<file path="src/rtl/panel_cursor_pkg.sv">
// Shared scancodes, action encodings and repeat-FSM states for the front-panel
// cursor controller.
package panel_cursor_pkg;

  localparam logic [7:0] SC_UP    = 8'h75;
  localparam logic [7:0] SC_DOWN  = 8'h72;
  localparam logic [7:0] SC_LEFT  = 8'h6B;
  localparam logic [7:0] SC_RIGHT = 8'h74;
  localparam logic [7:0] SC_HOME  = 8'h6C;
  localparam logic [7:0] SC_END   = 8'h69;
  localparam logic [7:0] SC_D0    = 8'h45;
  localparam logic [7:0] SC_D1    = 8'h16;
  localparam logic [7:0] SC_D2    = 8'h1E;

  localparam logic [1:0] ACT_OFF  = 2'd0;
  localparam logic [1:0] ACT_ON   = 2'd1;
  localparam logic [1:0] ACT_DOWN = 2'd2;
  localparam logic [1:0] ACT_MOVE = 2'd3;

  typedef enum logic [1:0] {
    RPT_IDLE   = 2'd0,
    RPT_DELAY  = 2'd1,
    RPT_PERIOD = 2'd2
  } rpt_state_e;

  function automatic logic is_arrow(input logic [7:0] code);
    return (code == SC_UP) || (code == SC_DOWN) ||
           (code == SC_LEFT) || (code == SC_RIGHT);
  endfunction

  function automatic logic is_nav(input logic [7:0] code);
    return is_arrow(code) || (code == SC_HOME) || (code == SC_END);
  endfunction

endpackage

</file>
<file path="src/rtl/panel_cursor_key_repeat.sv">
// Auto-repeat timer: after arm, ticks once after REPEAT_DELAY cycles and then
// every REPEAT_PERIOD cycles until cancel. Arm takes priority over cancel.
module key_repeat
  import panel_cursor_pkg::*;
#(
  parameter int unsigned REPEAT_DELAY  = 25_000_000,
  parameter int unsigned REPEAT_PERIOD = 2_500_000
) (
  input  logic       clk,
  input  logic       rst_n,
  input  logic       arm,
  input  logic       cancel,
  output logic       tick,
  output rpt_state_e state
);

  rpt_state_e  state_q;
  logic [31:0] cnt_q;
  logic        tick_q;
  logic [31:0] limit;

  always_comb begin
    limit = (state_q == RPT_DELAY) ? 32'(REPEAT_DELAY) : 32'(REPEAT_PERIOD);
  end

  always_ff @(posedge clk or negedge rst_n) begin
    if (!rst_n) begin
      state_q <= RPT_IDLE;
      cnt_q   <= '0;
      tick_q  <= 1'b0;
    end else begin
      tick_q <= 1'b0;
      if (arm) begin
        state_q <= RPT_DELAY;
        cnt_q   <= '0;
      end else if (cancel) begin
        state_q <= RPT_IDLE;
        cnt_q   <= '0;
      end else if (state_q != RPT_IDLE) begin
        if (cnt_q + 32'd1 >= limit) begin
          tick_q  <= 1'b1;
          cnt_q   <= '0;
          state_q <= RPT_PERIOD;
        end else begin
          cnt_q <= cnt_q + 32'd1;
        end
      end
    end
  end

  assign tick  = tick_q;
  assign state = state_q;

endmodule

</file>
<file path="src/rtl/panel_cursor.sv">
// Front-panel cursor controller: turns PS/2 make/break events into a cursor
// position over a ragged switch grid plus a switch action code.
module panel_cursor
  import panel_cursor_pkg::*;
#(
  parameter int          ROWS           = 2,
  parameter int          COLS           = 16,
  parameter int          LAST_ROW_COLS  = 9,
  parameter int          ROW_STRIDE     = 16,
  parameter int          INDEX_W        = 5,
  parameter int          MOMENTARY_BASE = 18,
  parameter logic [(1<<INDEX_W)-1:0] LATCH_MASK = 32'h0180_0000,
  parameter int unsigned REPEAT_DELAY   = 25_000_000,
  parameter int unsigned REPEAT_PERIOD  = 2_500_000,
  localparam int ROW_W = (ROWS > 1) ? $clog2(ROWS) : 1,
  localparam int COL_W = (COLS > 1) ? $clog2(COLS) : 1
) (
  input  logic               clk,
  input  logic               reset,
  input  logic [10:0]        ps2_key,
  input  logic               enable,
  output logic [ROW_W-1:0]   cursor_row,
  output logic [COL_W-1:0]   cursor_col,
  output logic [INDEX_W-1:0] cursor_index,
  output logic [1:0]         cursor_action,
  output logic               move_strobe
);

  logic               tog0_q, tog1_q, evt_q, evt_d;
  logic [1:0]         prime_q;
  logic [9:0]         key0_q, kev_q;
  logic [ROW_W-1:0]   row_q, row_d;
  logic [COL_W-1:0]   col_q, col_d;
  logic [INDEX_W-1:0] index_q, index_d;
  logic [1:0]         action_q, action_d;
  logic               strobe_q, strobe_d;
  logic [7:0]         rep_code_q, rep_code_d, mv_code;
  logic               arm, cancel, do_move, momentary, rep_tick;
  rpt_state_e         rep_state;
  int                 r, c, w;

  function automatic int row_width(input int row);
    return (row == ROWS - 1) ? LAST_ROW_COLS : COLS;
  endfunction

  // Events count only once the second stage holds a post-reset sample.
  assign evt_d = prime_q[1] & (tog0_q ^ tog1_q);

  always_ff @(posedge clk or negedge reset) begin
    if (!reset) begin
      tog0_q  <= 1'b0;
      tog1_q  <= 1'b0;
      prime_q <= 2'b00;
      key0_q  <= '0;
      evt_q   <= 1'b0;
      kev_q   <= '0;
    end else begin
      tog0_q  <= ps2_key[10];
      tog1_q  <= tog0_q;
      prime_q <= {prime_q[0], 1'b1};
      key0_q  <= ps2_key[9:0];
      evt_q   <= evt_d;
      kev_q   <= key0_q;
    end
  end

  key_repeat #(
    .REPEAT_DELAY (REPEAT_DELAY),
    .REPEAT_PERIOD(REPEAT_PERIOD)
  ) u_repeat (
    .clk   (clk),
    .rst_n (reset),
    .arm   (arm),
    .cancel(cancel),
    .tick  (rep_tick),
    .state (rep_state)
  );

  assign momentary = int'(index_q) >= MOMENTARY_BASE;

  always_comb begin
    row_d      = row_q;
    col_d      = col_q;
    action_d   = action_q;
    strobe_d   = 1'b0;
    rep_code_d = rep_code_q;
    mv_code    = kev_q[7:0];
    do_move    = 1'b0;
    arm        = 1'b0;
    cancel     = !enable;
    r          = int'(row_q);
    c          = int'(col_q);
    w          = row_width(r);

    // A fresh event always overrides a repeat tick in the same cycle.
    if (enable && evt_q) begin
      if (kev_q[8] && kev_q[9] && is_arrow(kev_q[7:0])) begin
        arm        = 1'b1;
        rep_code_d = kev_q[7:0];
      end else begin
        cancel = 1'b1;
      end
      if (kev_q[8] && kev_q[9] && is_nav(kev_q[7:0])) do_move = 1'b1;
      if (!kev_q[8] && kev_q[9]) begin
        case (kev_q[7:0])
          SC_D0:   action_d = ACT_OFF;
          SC_D1:   action_d = ACT_ON;
          SC_D2:   action_d = momentary ? ACT_DOWN : ACT_OFF;
          default: ;
        endcase
      end
      if (!kev_q[8] && !kev_q[9] && (kev_q[7:0] == SC_D1 || kev_q[7:0] == SC_D2) &&
          momentary && !LATCH_MASK[index_q]) begin
        action_d = ACT_OFF;
      end
    end else if (enable && rep_tick && rep_state != RPT_IDLE) begin
      do_move = 1'b1;
      mv_code = rep_code_q;
    end

    if (do_move) begin
      case (mv_code)
        SC_UP:    if (r > 0) r = r - 1;
        SC_DOWN:  if (r < ROWS - 1) r = r + 1;
        SC_LEFT:  c = (c == 0) ? w - 1 : c - 1;
        SC_RIGHT: c = (c >= w - 1) ? 0 : c + 1;
        SC_HOME:  c = 0;
        SC_END:   c = w - 1;
        default:  ;
      endcase
      w = row_width(r);
      if (c > w - 1) c = w - 1;
      row_d    = ROW_W'(r);
      col_d    = COL_W'(c);
      action_d = ACT_MOVE;
      strobe_d = 1'b1;
    end

    index_d = INDEX_W'(int'(row_d) * ROW_STRIDE + int'(col_d));
  end

  always_ff @(posedge clk or negedge reset) begin
    if (!reset) begin
      row_q      <= '0;
      col_q      <= '0;
      index_q    <= '0;
      action_q   <= ACT_OFF;
      strobe_q   <= 1'b0;
      rep_code_q <= '0;
    end else begin
      row_q      <= row_d;
      col_q      <= col_d;
      index_q    <= index_d;
      action_q   <= action_d;
      strobe_q   <= strobe_d;
      rep_code_q <= rep_code_d;
    end
  end

  assign cursor_row    = row_q;
  assign cursor_col    = col_q;
  assign cursor_index  = index_q;
  assign cursor_action = action_q;
  assign move_strobe   = strobe_q;

endmodule

</file>
<file path="config.mk">
export PLATFORM = asap7
export DESIGN_NAME = panel_cursor
export DESIGN_NICKNAME = d
export VERILOG_FILES = /design/src/rtl/panel_cursor_pkg.sv /design/src/rtl/panel_cursor_key_repeat.sv /design/src/rtl/panel_cursor.sv
export SDC_FILE = /design/constraint.sdc
export NUM_CORES = 1
export LEC_CHECK = 0
export BUFFER_PORTS_ARGS = -buffer_cell BUFx4_ASAP7_75t_R
export CORE_ASPECT_RATIO = 1.75
export CORE_MARGIN = 1.2
export CORE_UTILIZATION = 45
export CORNER = TC
export DETAILED_ROUTE_END_ITERATION = 8
export PLACE_DENSITY = 0.66
export RECOVER_POWER = 25
export SYNTH_ARGS = -nofsm -noshare
export SYNTH_HDL_FRONTEND = slang
export SYNTH_SLANG_ARGS = --single-unit
</file>
<file path="constraint.sdc">
# times in ps, capacitances in fF
create_clock -name clk -period 500 [get_ports clk]
set_input_delay 75 -clock clk [delete_from_list [all_inputs] [get_ports clk]]
set_output_delay 75 -clock clk [all_outputs]
set_load 10 [all_outputs]
</file>
* Yosys cells after proc, flatten, opt, wreduce, memory -nomap -nowiden
Memories as Yosys holds them, arrays and structs flattened. Index checks and enable logic that the tools add are counted.
Storage, ports and cells: memories 1, logic and storage cells 124, ROM bits 32, bits in registers 81, output and inout port bits 13
Cells by class: magnitude comparators 7, bitwise gates (word level) 2, reductions and logical operators 31, multiplexer cells 43, add/subtract/negate cells 8, eq/ne operators 17
Memories:
- (name not given) | words 32, width 1, read ports 1, clocked after Yosys merged registers in 0, wr ports 0, RTL line panel_cursor.sv:113 | momentary && !LATCH_MASK[index_q]) begin
Operator list (count):
- two-way mux 32 bit | 8
- case mux 32 bit (4 select lines) | 1
- equality test 8 x 7 -> 1 bit (second input constant) | 13
- case mux 32 bit (2 select lines) | 1
- adder 32 x 1 -> 32 bit (second input constant) | 1
- equality test 32 x 2 -> 1 bit (second input constant) | 1
- >= comparator 32 bit | 1
- >= comparator 5 x 32 -> 1 bit | 1
- > comparator 32 x 6 -> 1 bit | 1
- two-way mux 25 bit | 1
- two-way mux 2 bit | 10
- equality test 8 x 5 -> 1 bit (second input constant) | 2
- two-way mux 8 bit | 2
- two-way mux 5 bit | 3
- two-way mux 1 bit | 14
- subtractor 5 x 1 -> 6 bit (second input constant) | 2
- logical AND 1 bit | 11
- nonzero test 3 bit | 3
- two-way mux 4 bit | 2
- logical OR 1 bit | 6
- less-than comparator 5 x 6 -> 1 bit (second input constant) | 1
- case mux 2 bit (3 select lines) | 1
- adder 4 x 1 -> 5 bit (second input constant) | 1
- adder 5 x 4 -> 5 bit | 1
- other kinds (15) | 20

* Logic depth before layout (Yosys ltp)
Gate-level depths: netlist of run 1.
depth after elaboration 17, depth in mapped cells 13, mapped depth without buffers 10

* By module
A second synthesis of run 1 with hierarchy kept.
Unflattened totals: cells, all modules 435, area, all modules 62.679 um^2
Modules (own cells, without submodules):
- panel_cursor | instances 1, seq. area each 15.542 um^2, cells each 213, area each 31.507 um^2
- key_repeat | instances 1, seq. area each 10.614 um^2, cells each 222, area each 31.172 um^2

* Least setup slack after synthesis of run 1
No wires, ideal clock.
path type register -> register, from reg u_repeat.cnt_q[5], to reg u_repeat.cnt_q[20], required time 473.6 ps, cell stages (with the launch flop) 13, buffers on the path 3, arrival 480.6 ps, slack -7.0 ps, period minus slack after synthesis 507.0 ps, path through DFFASRHQNx1 -> OR2x2 -> BUFx2 -> OR4x1 -> BUFx6f -> OA33x2 -> OA211x2 -> OA211x2 -> OA211x2 -> OR4x2 -> BUFx6f -> OR4x1 -> OAI21x1
Between the ends: longest elaborated chain between the ends 6
RTL lines:
- from (decl) | RTL line panel_cursor_key_repeat.sv:18 | logic [31:0] cnt_q;
- from (signal assigned) | RTL line panel_cursor_key_repeat.sv:45 | cnt_q <= cnt_q + 32'd1;
- adder 32 x 1 -> 32 bit * | RTL line panel_cursor_key_repeat.sv:40, panel_cursor_key_repeat.sv:45
- >= comparator 32 bit | RTL line panel_cursor_key_repeat.sv:40 | if (cnt_q + 32'd1 >= limit) begin
- two-way mux 32 bit * | RTL line panel_cursor_key_repeat.sv:40
- two-way mux 32 bit * | RTL line panel_cursor_key_repeat.sv:39 | end else if (state_q != RPT_IDLE) begin
- two-way mux 32 bit * | RTL line panel_cursor_key_repeat.sv:36 | end else if (cancel) begin
- two-way mux 32 bit * | RTL line panel_cursor_key_repeat.sv:33 | if (arm) begin
Mark *: on every way between the ends. The rest lies on a longest branch, timed or not. The select of a mux whose other input is x is not followed. A chain may end at the register's enable or synchronous reset.

* Final worst setup path of run 1
from reg u_repeat.cnt_q[0], to reg u_repeat.cnt_q[2]
Same word-level chain as after synthesis.

==> flow_metrics.env, run 1 <==
export IMPL_status="complete, but fails checks"
export IMPL_violations="slew limit"
export IMPL_syn_area_sq_um=62.5
export IMPL_critical_path_arrival_ps=544
export IMPL_power_total_w=0.000273
export IMPL_finalClockSkew_ps=4.19
export IMPL_cp_max_fo=8
export IMPL_yosys_register_bits=69
export IMPL_die_y_um=18.0
export IMPL_ios=27
export IMPL_routedWlPerCell_um=1.80
export IMPL_rsz0062_at_grt="true"
export IMPL_cts_tree="built"
export IMPL_cts_root_buf="BUFx4"
export IMPL_leakagePower_nw=60.9
export IMPL_fill_cells=748
export IMPL_cts_sinks=69
export IMPL_p_per_area_nw_per_um2=3650
export IMPL_core_area_sq_um=136
export IMPL_dieArea_sq_um=204
export IMPL_end_kind="flip-flop"
export IMPL_synth_area_per_cell_sq_um=0.139
export IMPL_post_drt_via_cell_ratio=6.58
export IMPL_tightest_slew_ps=343
export IMPL_cp_start_kind="flip-flop"
export IMPL_dr_wl_m4_um=73
export IMPL_path_class="reg -> reg"
export IMPL_multi_input_area_sq_um=31.1
export IMPL_numCtsBuffers=9
export IMPL_seq_area_frac_synth=0.418
export IMPL_wl_um=1240
export IMPL_portBuffers=26
export IMPL_drive_gt1_frac=0.302
export IMPL_drt_initial_drc_count=79
export IMPL_drc_errors=0
export IMPL_max_cap_violations=0
export IMPL_cts_htree_levels=3
export IMPL_antenna_cells=0
export IMPL_ys_warn_count=1
export IMPL_first_pass_iters=4
export IMPL_start_util=0.459
export IMPL_grt_usage=0.0762
export IMPL_setup_violations_final=0
export IMPL_cts_buffer_depth=2
export IMPL_synth_most_common_cell="DFFASRHQNx1"
export IMPL_placementRows=57
export IMPL_period_needed_ps=497
export IMPL_synth_top_area_frac=0.418
export IMPL_synth_largest_area_cell="DFFASRHQNx1"
export IMPL_grt_max_degree=70
export IMPL_antenna_left=0
export IMPL_final_nets=581
export IMPL_grt_pass1_wl_um=1980
export IMPL_synth_top_cells_by_count="DFFASRHQNx1, INVx1, NAND2x1"
export IMPL_final_cells=686
export IMPL_ys_flop_type="DFFASRHQNx1"
export IMPL_path_clk_slew_ps=25
export IMPL_ctsHoldBuffers=0
export IMPL_wl_m3_um=752
export IMPL_routed_via_count=4514
export IMPL_relSlewSlack=-0.0730
export IMPL_regArea_sq_um=26.2
export IMPL_slew_violations=48
export IMPL_clk_latency_ps=64
export IMPL_max_freq_ghz=2.01
export IMPL_dr_max_layer_used="M5"
export IMPL_ys_top_cells_by_area="DFFASRHQNx1, INVx1, NAND2x1, OA21x2, OR3x1"
export IMPL_ir_drop_mv=2.00
export IMPL_synthCells=450
export IMPL_gr_total_overflow=0
export IMPL_ys_types=41
export IMPL_final_period_utilization=0.993
export IMPL_gp_congestion=0.523
export IMPL_cp_required_ps=547
export IMPL_wl_m2_um=364
export IMPL_min_path_type="in -> reg"
export IMPL_grt_pass1_vias=4170
export IMPL_hold_viol_final=0
export IMPL_flow_area_growth_from_synthesis_pct=19.5
export IMPL_hpwlAfterDp_um=957
export IMPL_dp_cells=662
export IMPL_async_reset_ff_frac=1.00
export IMPL_fp_dieW_um=11.3
## final timing paths
path / from / slack, ps / endpoint / cells after the start
max: u_repeat.cnt_q[0] / 3 / u_repeat.cnt_q[2] / 11
min: ps2_key[7] / 15 / key0_q[7] / 1
max reg2reg: u_repeat.cnt_q[0] / 3 / u_repeat.cnt_q[2] / 11
min reg2reg: key0_q[1] / 42 / kev_q[1] / 1
max in group asynchronous: reset / 358 / u_repeat.cnt_q[7] / 1
min in group asynchronous: reset / 56 / cursor_index[0] / 1
## worst max-delay path: stages, from the launching register on
cell	delay (ps)
DFFASRHQNx1	65
OR5x1	57
OR4x1	49
BUFx6f	25
OA22x2	24
AO221x1	34
OA211x2	37
OA211x2	39
OR4x2	63
BUFx6f	31
NAND2x2	17
AND3x2	34
## layer usage
layer  GRT usage  up-vias
M1             -     1734
M2         0.134     2535
M3         0.185      213
M4        0.0185       32
M5        0.0272        0
M6             0        0
M7             0        -
## logic make-up after synthesis
family	after synthesis	share of synthesized area
and+or+nand+nor	163	0.250
AOI/OAI and AO/OA	116	0.221
buffers and inverters	90	0.0832
DFF	69	0.418
xor gates and xnor gates	9	0.0231
adders and majority gates	2	0.00420
other	1	0.000699
## layout by cell type (no fill, tap or decap), types with 3 or more instances in the layout
cell / n
AND2x2: 19
AND3x1: 18
AND3x2: 3
AND4x1: 8
AND5x1: 5
AO21x1: 19
AO221x1: 4
AO22x1: 3
AO31x2: 3
AO32x1: 6
AOI21x1: 9
BUFx3: 36
BUFx4: 34
DFFASRHQNx1: 69
INVx1: 62
NAND2x1: 30
NOR2x1: 17
NOR3x1: 5
OA211x2: 14
OA21x2: 25
OAI21x1: 14
OAI22x1: 12
OR2x2: 11
OR3x1: 21
OR4x1: 16
OR5x1: 5
TIEHIx1: 70
XNOR2x2: 7
## area by class of cell
| class | instances | area share |
|---|---|---|
| clock buffer | 11 | 0.0178 |
| clock inverter | 5 | 0.00917 |
| inverter | 62 | 0.0363 |
| multi-input combinational | 290 | 0.417 |
| sequential | 69 | 0.350 |
| tap | 114 | 0.0445 |
| tie | 70 | 0.0410 |
| timing repair buffer | 65 | 0.0847 |
## power by group
| group | switching (W) | leakage (nW) | internal, W |
|---|---|---|---|
| Clock | 0.0000652 | 2.27 | 0.0000547 |
| Combinational | 0.0000218 | 47.4 | 0.0000140 |
| Sequential | 0.00000319 | 11.2 | 0.000114 |
| Total | 0.0000902 | 60.9 | 0.000183 |
## flip-flops by register name, summed over array words and instances, names as in the netlist
name            cells
cursor_index        5
rep_code_q          8
move_strobe         1
u_repeat.tick       1
tog0_q              1
tog1_q              1
evt_q               1
cursor_action       2
kev_q              10
u_repeat.cnt_q     25
u_repeat.state      2
key0_q             10
prime_q             2
## repair_timing
action,4_1_cts,5_1_grt
gates resized for setup,0,1
endpoints found under the setup margin,0,11
setup buffers,0,8
## through the flow
stage               worst slack (ps)  setup TNS (ps)  hold slack [ps]  instance area [sq um]   util
finish                          3.48               0             15.2                   74.7  0.548
global route                   -5.85           -15.6             10.9                   74.7  0.548
CTS                             4.13               0             13.8                   73.9  0.543
detailed placement              9.14               0             46.9                   71.9  0.528
global placement                11.8               0             46.7                   71.9  0.528
floorplan                     -0.947          -0.947             46.6                   65.6      -
Note: power is estimated with default switching activity, not from simulation.
==> run 2, diff against run 1 <==
--- a/config.mk
+++ b/config.mk
@@ -5,6 +5,7 @@
 export SDC_FILE = /design/constraint.sdc
 export NUM_CORES = 1
 export LEC_CHECK = 0
+export ABC_AREA = 1
 export BUFFER_PORTS_ARGS = -buffer_cell BUFx4_ASAP7_75t_R
 export CORE_ASPECT_RATIO = 1.75
 export CORE_MARGIN = 1.2
==> flow_metrics.env, run 2 <==
export IMPL_relSlewSlack=-0.0172
export IMPL_reg_top3="u_repeat.cnt_q x25, kev_q x10, key0_q x10"
export IMPL_max_cap_violations=0
export IMPL_synthCells=503
export IMPL_numCtsBuffers=9
export IMPL_period_needed_ps=464
export IMPL_ios=27
export IMPL_synth_top_area_frac=0.390
export IMPL_synth_area_per_cell_sq_um=0.133
export IMPL_power_total_w=0.000259
export IMPL_final_cell_mix="INVx1, TIEHIx1, NAND2x1, DFFASRHQNx1, NOR2x1"
export IMPL_cts_tree="built"
export IMPL_violations="slew limit"
export IMPL_path_clk_slew_ps=24
export IMPL_setup_violations_final=0
export IMPL_largest_reg_flops=25
export IMPL_slew_violations=44
export IMPL_drive_gt1_frac=0.184
export IMPL_ys_types=37
export IMPL_ir_drop_mv=1.67
export IMPL_dieArea_sq_um=216
export IMPL_min_path_type="in -> reg"
export IMPL_post_drt_via_cell_ratio=5.88
export IMPL_cp_start_kind="flip-flop"
export IMPL_grt_usage=0.0700
export IMPL_clk_latency_ps=63
export IMPL_synth_largest_area_cell="DFFASRHQNx1"
export IMPL_seq_area_frac_synth=0.390
export IMPL_drc_errors=0
export IMPL_first_pass_iters=3
export IMPL_critical_path_arrival_ps=507
export IMPL_cts_sinks=69
export IMPL_fin_util=0.522
export IMPL_max_freq_ghz=2.16
export IMPL_hold_viol_final=0
export IMPL_hpwlAfterDp_um=930
export IMPL_die_y_um=18.6
export IMPL_tns_ps=0
export IMPL_cts_repair_resized=0
export IMPL_cts_buffer_depth=2
export IMPL_cp_required_ps=543
export IMPL_final_nets=609
export IMPL_r2r_start="u_repeat.cnt_q[0]"
export IMPL_ys_warn_count=1
export IMPL_ff2ff_path_depth=13
export IMPL_ys_top_cells_by_area="DFFASRHQNx1, NAND2x1, NOR2x1, OAI21x1, INVx1"
export IMPL_finalClockSkew_ps=5.08
export IMPL_async_reset_ff_frac=1.00
export IMPL_fp_dieW_um=11.6
export IMPL_gp_congestion=0.586
export IMPL_hold_depth=1
export IMPL_core_area_sq_um=146
export IMPL_regMostFlops="u_repeat.cnt_q"
export IMPL_ys_flop_type="DFFASRHQNx1"
export IMPL_cp_max_fo=20
export IMPL_drt_initial_drc_count=72
export IMPL_hold_end="key0_q[8]"
export IMPL_syn_area_sq_um=67.1
export IMPL_wl_um=1160
export IMPL_grt_pass1_wl_um=1970
export IMPL_cts_htree_levels=3
export IMPL_synth_top_cells_by_count="INVx1, DFFASRHQNx1, NAND2x1"
export IMPL_ctsHoldBuffers=0
export IMPL_rsz0062_at_grt="false"
export IMPL_hold_slack_ps=17.4
export IMPL_gr_total_overflow=0
export IMPL_placementRows=59
export IMPL_yosys_register_bits=69
export IMPL_end_kind="flip-flop"
export IMPL_synth_most_common_cell="INVx1"
export IMPL_tightest_slew_ps=325
export IMPL_p_per_area_nw_per_um2=3390
export IMPL_timing_reg2reg_setup_slack_ps=36
export IMPL_start_util=0.459
export IMPL_cts_setup_buffers=0
export IMPL_final_common_cell="INVx1"
export IMPL_portBuffers=26
export IMPL_grt_max_degree=70
export IMPL_worst_hold_startpoint="ps2_key[8]"
export IMPL_status="complete, but fails checks"
export IMPL_antenna_cells=0
export IMPL_leakagePower_nw=57.1
export IMPL_cts_root_buf="BUFx4"
export IMPL_antenna_left=0
export IMPL_r2r_end="u_repeat.cnt_q[23]"
export IMPL_flow_area_growth_from_synthesis_pct=13.8
export IMPL_routed_via_count=4214
export IMPL_routedWlPerCell_um=1.62
export IMPL_path_class="reg -> reg"
export IMPL_grt_pass1_vias=4202
export IMPL_final_period_utilization=0.927
[run 2: cell count changes after synthesis, sizes merged, moves of 6 or more]
cell and delta:
NOR2 +43, NAND2 +41, INV +24, OAI21 +24, OA21 -20, OR3 -18
NAND3 +15, XOR2 +15, OA211 -13, OR4 -13, AOI21 +11, BUF -11
OAI22 -6
[run 2: cells by family after synthesis]
| kind of cell | share of synthesized area |
|---|---|
| simple gates | 0.325 |
| buf+inv | 0.0806 |
| other cells | 0.000652 |
| xor+xnor | 0.0482 |
| compound gates | 0.154 |
| flops | 0.390 |
| fa+ha+maj | 0.00196 |
[run 2: layout make-up]
cell class	instances	area (sq um)
Fill cell	827	69.9
Clock buffer	10	1.12
Tie cell	70	3.06
Multi-Input combinational cell	330	35.5
Timing Repair Buffer	29	2.89
Sequential cell	69	26.2
Tap cell	118	3.44
Inverter	86	3.78
Clock inverter	5	0.423
[run 2: worst max-delay path by stage]
| stage | startpoint | slack (ps) | endpoint | cells past startpoint |
|---|---|---|---|---|
| after floorplan | u_repeat.cnt_q[0] | 88 | u_repeat.state[0] | 14 |
| after global placement | u_repeat.cnt_q[0] | 41 | u_repeat.cnt_q[12] | 13 |
| after detailed placement | u_repeat.cnt_q[0] | 37 | u_repeat.cnt_q[19] | 13 |
| after CTS | u_repeat.cnt_q[0] | 37 | u_repeat.cnt_q[19] | 13 |
| after global routing | u_repeat.cnt_q[0] | 11 | u_repeat.cnt_q[20] | 13 |
| final | u_repeat.cnt_q[0] | 36 | u_repeat.cnt_q[23] | 13 |
[run 2: per-layer routing]
metal	vias up	global-route usage	routed length (um)
M4	32	0.0113	36
M3	119	0.175	714
M2	2373	0.124	364
M6	0	0	0
M7	-	0	0
M1	1688	-	-
M5	2	0.0239	45
[run 2: where the power goes]
group | internal (W) | switching (W) | leakage (nW)
Clock | 0.0000455 | 0.0000616 | 1.87
Combinational | 0.0000110 | 0.0000219 | 44.2
Sequential | 0.000113 | 0.00000511 | 11.0
[run 2: stage by stage]
stage,std cells,worst slack [ps],instance area (sq um)
2_1_floorplan,572,88.4,70.1
3_3_place_gp,702,40.5,74.8
3_5_place_dp,702,36.6,74.8
4_1_cts,717,37.5,76.4
5_1_grt,717,11.4,76.4
6_report,717,36.4,76.4
[run 2: critical path, stage by stage (launching register included)]
cell,delay [ps]
DFFASRHQNx1,77
NOR2x2,23
NAND2x2,34
NOR2x2,42
NAND2x2,31
NOR2x1,19
XNOR2x1,26
AND2x2,32
NOR2x1,13
NAND2x1,15
NOR2x1,12
AOI21x1,31
NAND3x2,47
OAI21x1,24
==> run 3, diff against run 2 <==
==> constraint.sdc (replaced) <==
# times in ps, capacitances in fF
create_clock -name clk -period 500 [get_ports clk]
set_input_delay 50 -clock clk [delete_from_list [all_inputs] [get_ports clk]]
set_output_delay 50 -clock clk [all_outputs]
set_load 10 [all_outputs]
==> flow_metrics.env, run 3 (synthesized netlist as in run 2, its figures left out) <==
export IMPL_hpwlAfterDp_um=984
export IMPL_cp_required_ps=544
export IMPL_placed_area_sq_um=74.8
export IMPL_slowest_stage="DFFASRHQNx1"
export IMPL_startpoint="u_repeat.cnt_q[0]"
export IMPL_period_needed_ps=451
export IMPL_fill_cells=785
export IMPL_grt_pass1_wl_um=2000
export IMPL_cts_buffer_depth=2
export IMPL_regMostFlops="u_repeat.cnt_q"
export IMPL_cp_common_cell="NOR2x1"
export IMPL_crit_family="simple AND/OR/NAND/NOR gates"
export IMPL_ir_drop_mv=1.49
export IMPL_antenna_cells=0
export IMPL_clk_latency_ps=63
export IMPL_wl_m3_um=776
export IMPL_slew_violations=36
export IMPL_setup_slack_ps=48.6
export IMPL_gp_congestion=0.539
export IMPL_routedWlPerCell_um=1.67
export IMPL_portBuffers=26
export IMPL_relSlewSlack=-0.0262
export IMPL_critPathMaxStageDelay_ps=78
export IMPL_multi_input_area_sq_um=35.5
export IMPL_grt_usage=0.0725
export IMPL_reg_top3="u_repeat.cnt_q x25, kev_q x10, key0_q x10"
export IMPL_critical_path_arrival_ps=496
export IMPL_start_util=0.459
export IMPL_hold_depth=2
export IMPL_die_y_um=18.6
export IMPL_regArea_sq_um=26.2
export IMPL_drt_initial_drc_count=66
export IMPL_min_path_type="in -> reg"
export IMPL_drc_errors=0
export IMPL_final_nets=620
export IMPL_ios=27
export IMPL_tightest_slew_ps=328
export IMPL_antenna_left=0
export IMPL_placementRows=59
export IMPL_finalClockSkew_ps=4.56
export IMPL_hold_slack_ps=9.03
export IMPL_cts_sinks=69
export IMPL_core_area_sq_um=146
export IMPL_end_kind="flip-flop"
export IMPL_final_cell_mix="INVx1, TIEHIx1, NAND2x1, DFFASRHQNx1, NOR2x1"
export IMPL_cts_root_buf="BUFx4"
export IMPL_dr_wl_m4_um=36
export IMPL_wl_m2_um=364
export IMPL_worst_hold_startpoint="ps2_key[9]"
export IMPL_max_cap_violations=0
export IMPL_cp_start_kind="flip-flop"
export IMPL_hold_viol_final=0
export IMPL_flow_area_growth_from_synthesis_pct=15.2
export IMPL_max_freq_ghz=2.22
export IMPL_grt_pass1_vias=4265
export IMPL_drive_gt1_frac=0.200
export IMPL_ff2ff_path_depth=13
export IMPL_dieArea_sq_um=216
export IMPL_cts_htree_levels=3
export IMPL_largest_reg_flops=25
export IMPL_path_clk_slew_ps=25
export IMPL_fp_dieW_um=11.6
export IMPL_cp_max_fo=20
export IMPL_status="complete, but fails checks"
export IMPL_worstSetupPathDepth=13
export IMPL_numCtsBuffers=9
export IMPL_rsz0062_at_grt="false"
export IMPL_final_common_cell="INVx1"
export IMPL_tns_ps=0
export IMPL_path_buf_inv=0
export IMPL_p_per_area_nw_per_um2=3410
export IMPL_post_drt_via_cell_ratio=5.79
export IMPL_dr_max_layer_used="M5"
export IMPL_setup_violations_final=0
export IMPL_gr_total_overflow=0
export IMPL_post_place_ws_ps=51.0
export IMPL_leakagePower_nw=58.0
export IMPL_violations="slew limit"
export IMPL_grt_max_degree=70
export IMPL_first_pass_iters=3
export IMPL_path_cells="NOR2x2 > NAND2x2 > NOR2x2 > NAND2x2 > NOR2x1 > XNOR2x1 > AND2x2 > NOR2x1 > NAND2x1 > NOR2x1 > AOI21x1 > NAND3x2 > OAI21x1"
export IMPL_path_class="reg -> reg"
export IMPL_routed_via_count=4222
export IMPL_wl_um=1220
export IMPL_design_area_sq_um=77.3
export IMPL_cts_tree="built"
export IMPL_cts_setup_buffers=0
export IMPL_r2r_start="u_repeat.cnt_q[0]"
export IMPL_final_period_utilization=0.903
[run 3: cell types whose count changed in the layout (fill, tap and decap cells not counted)]
| cell | previous run | this run |
|---|---|---|
| INVx3 | 3 | 1 |
| INVx4 | 1 | 3 |
| INVx6 | 1 | 2 |
| BUFx8 | 0 | 1 |
| BUFx2 | 1 | 12 |
| BUFx10 | 1 | 0 |
[run 3: timing repair]
action	CTS	global route
hold buffers	11	0
gates resized for setup	0	0
hold endpoints to repair	11	0
[run 3: through the flow]
step                      utilization  total power [W]  std cells
after floorplan                     -         0.000147        572
after global placement          0.512         0.000154        702
after detailed placement        0.512         0.000155        702
after CTS                       0.529         0.000266        729
after global routing            0.528         0.000274        729
final                           0.528         0.000263        729
[run 3: cell type report]
class | instances | area share
Timing Repair Buffer | 40 | 0.0477
Clock inverter | 6 | 0.00736
Tap cell | 118 | 0.0445
Clock buffer | 10 | 0.0142
Sequential cell | 69 | 0.338
Inverter | 86 | 0.0489
Multi-Input combinational cell | 330 | 0.459
Tie cell | 70 | 0.0396
[run 3: power breakdown]
group | leakage (nW) | internal [W] | switching, W
sequential | 11.0 | 0.000113 | 0.00000498
clock | 2.00 | 0.0000455 | 0.0000651
combinational | 45.0 | 0.0000121 | 0.0000224
total | 58.0 | 0.000171 | 0.0000925
[run 3: routing by layer]
metal,vias up,track usage
M4,27,0.0124
M3,103,0.190
M2,2381,0.119
M6,0,0
M1,1711,-
M5,0,0.0228
M7,-,0
[run 3: worst paths after layout]
| kind | to | slack [ps] |
|---|---|---|
| max | u_repeat.cnt_q[12] | 49 |
| min | key0_q[9] | 9 |
| max reg2reg | u_repeat.cnt_q[12] | 49 |
| min reg2reg | kev_q[8] | 43 |
| max in group asynchronous | rep_code_q[2] | 385 |
| min in group asynchronous | u_repeat.cnt_q[20] | 43 |
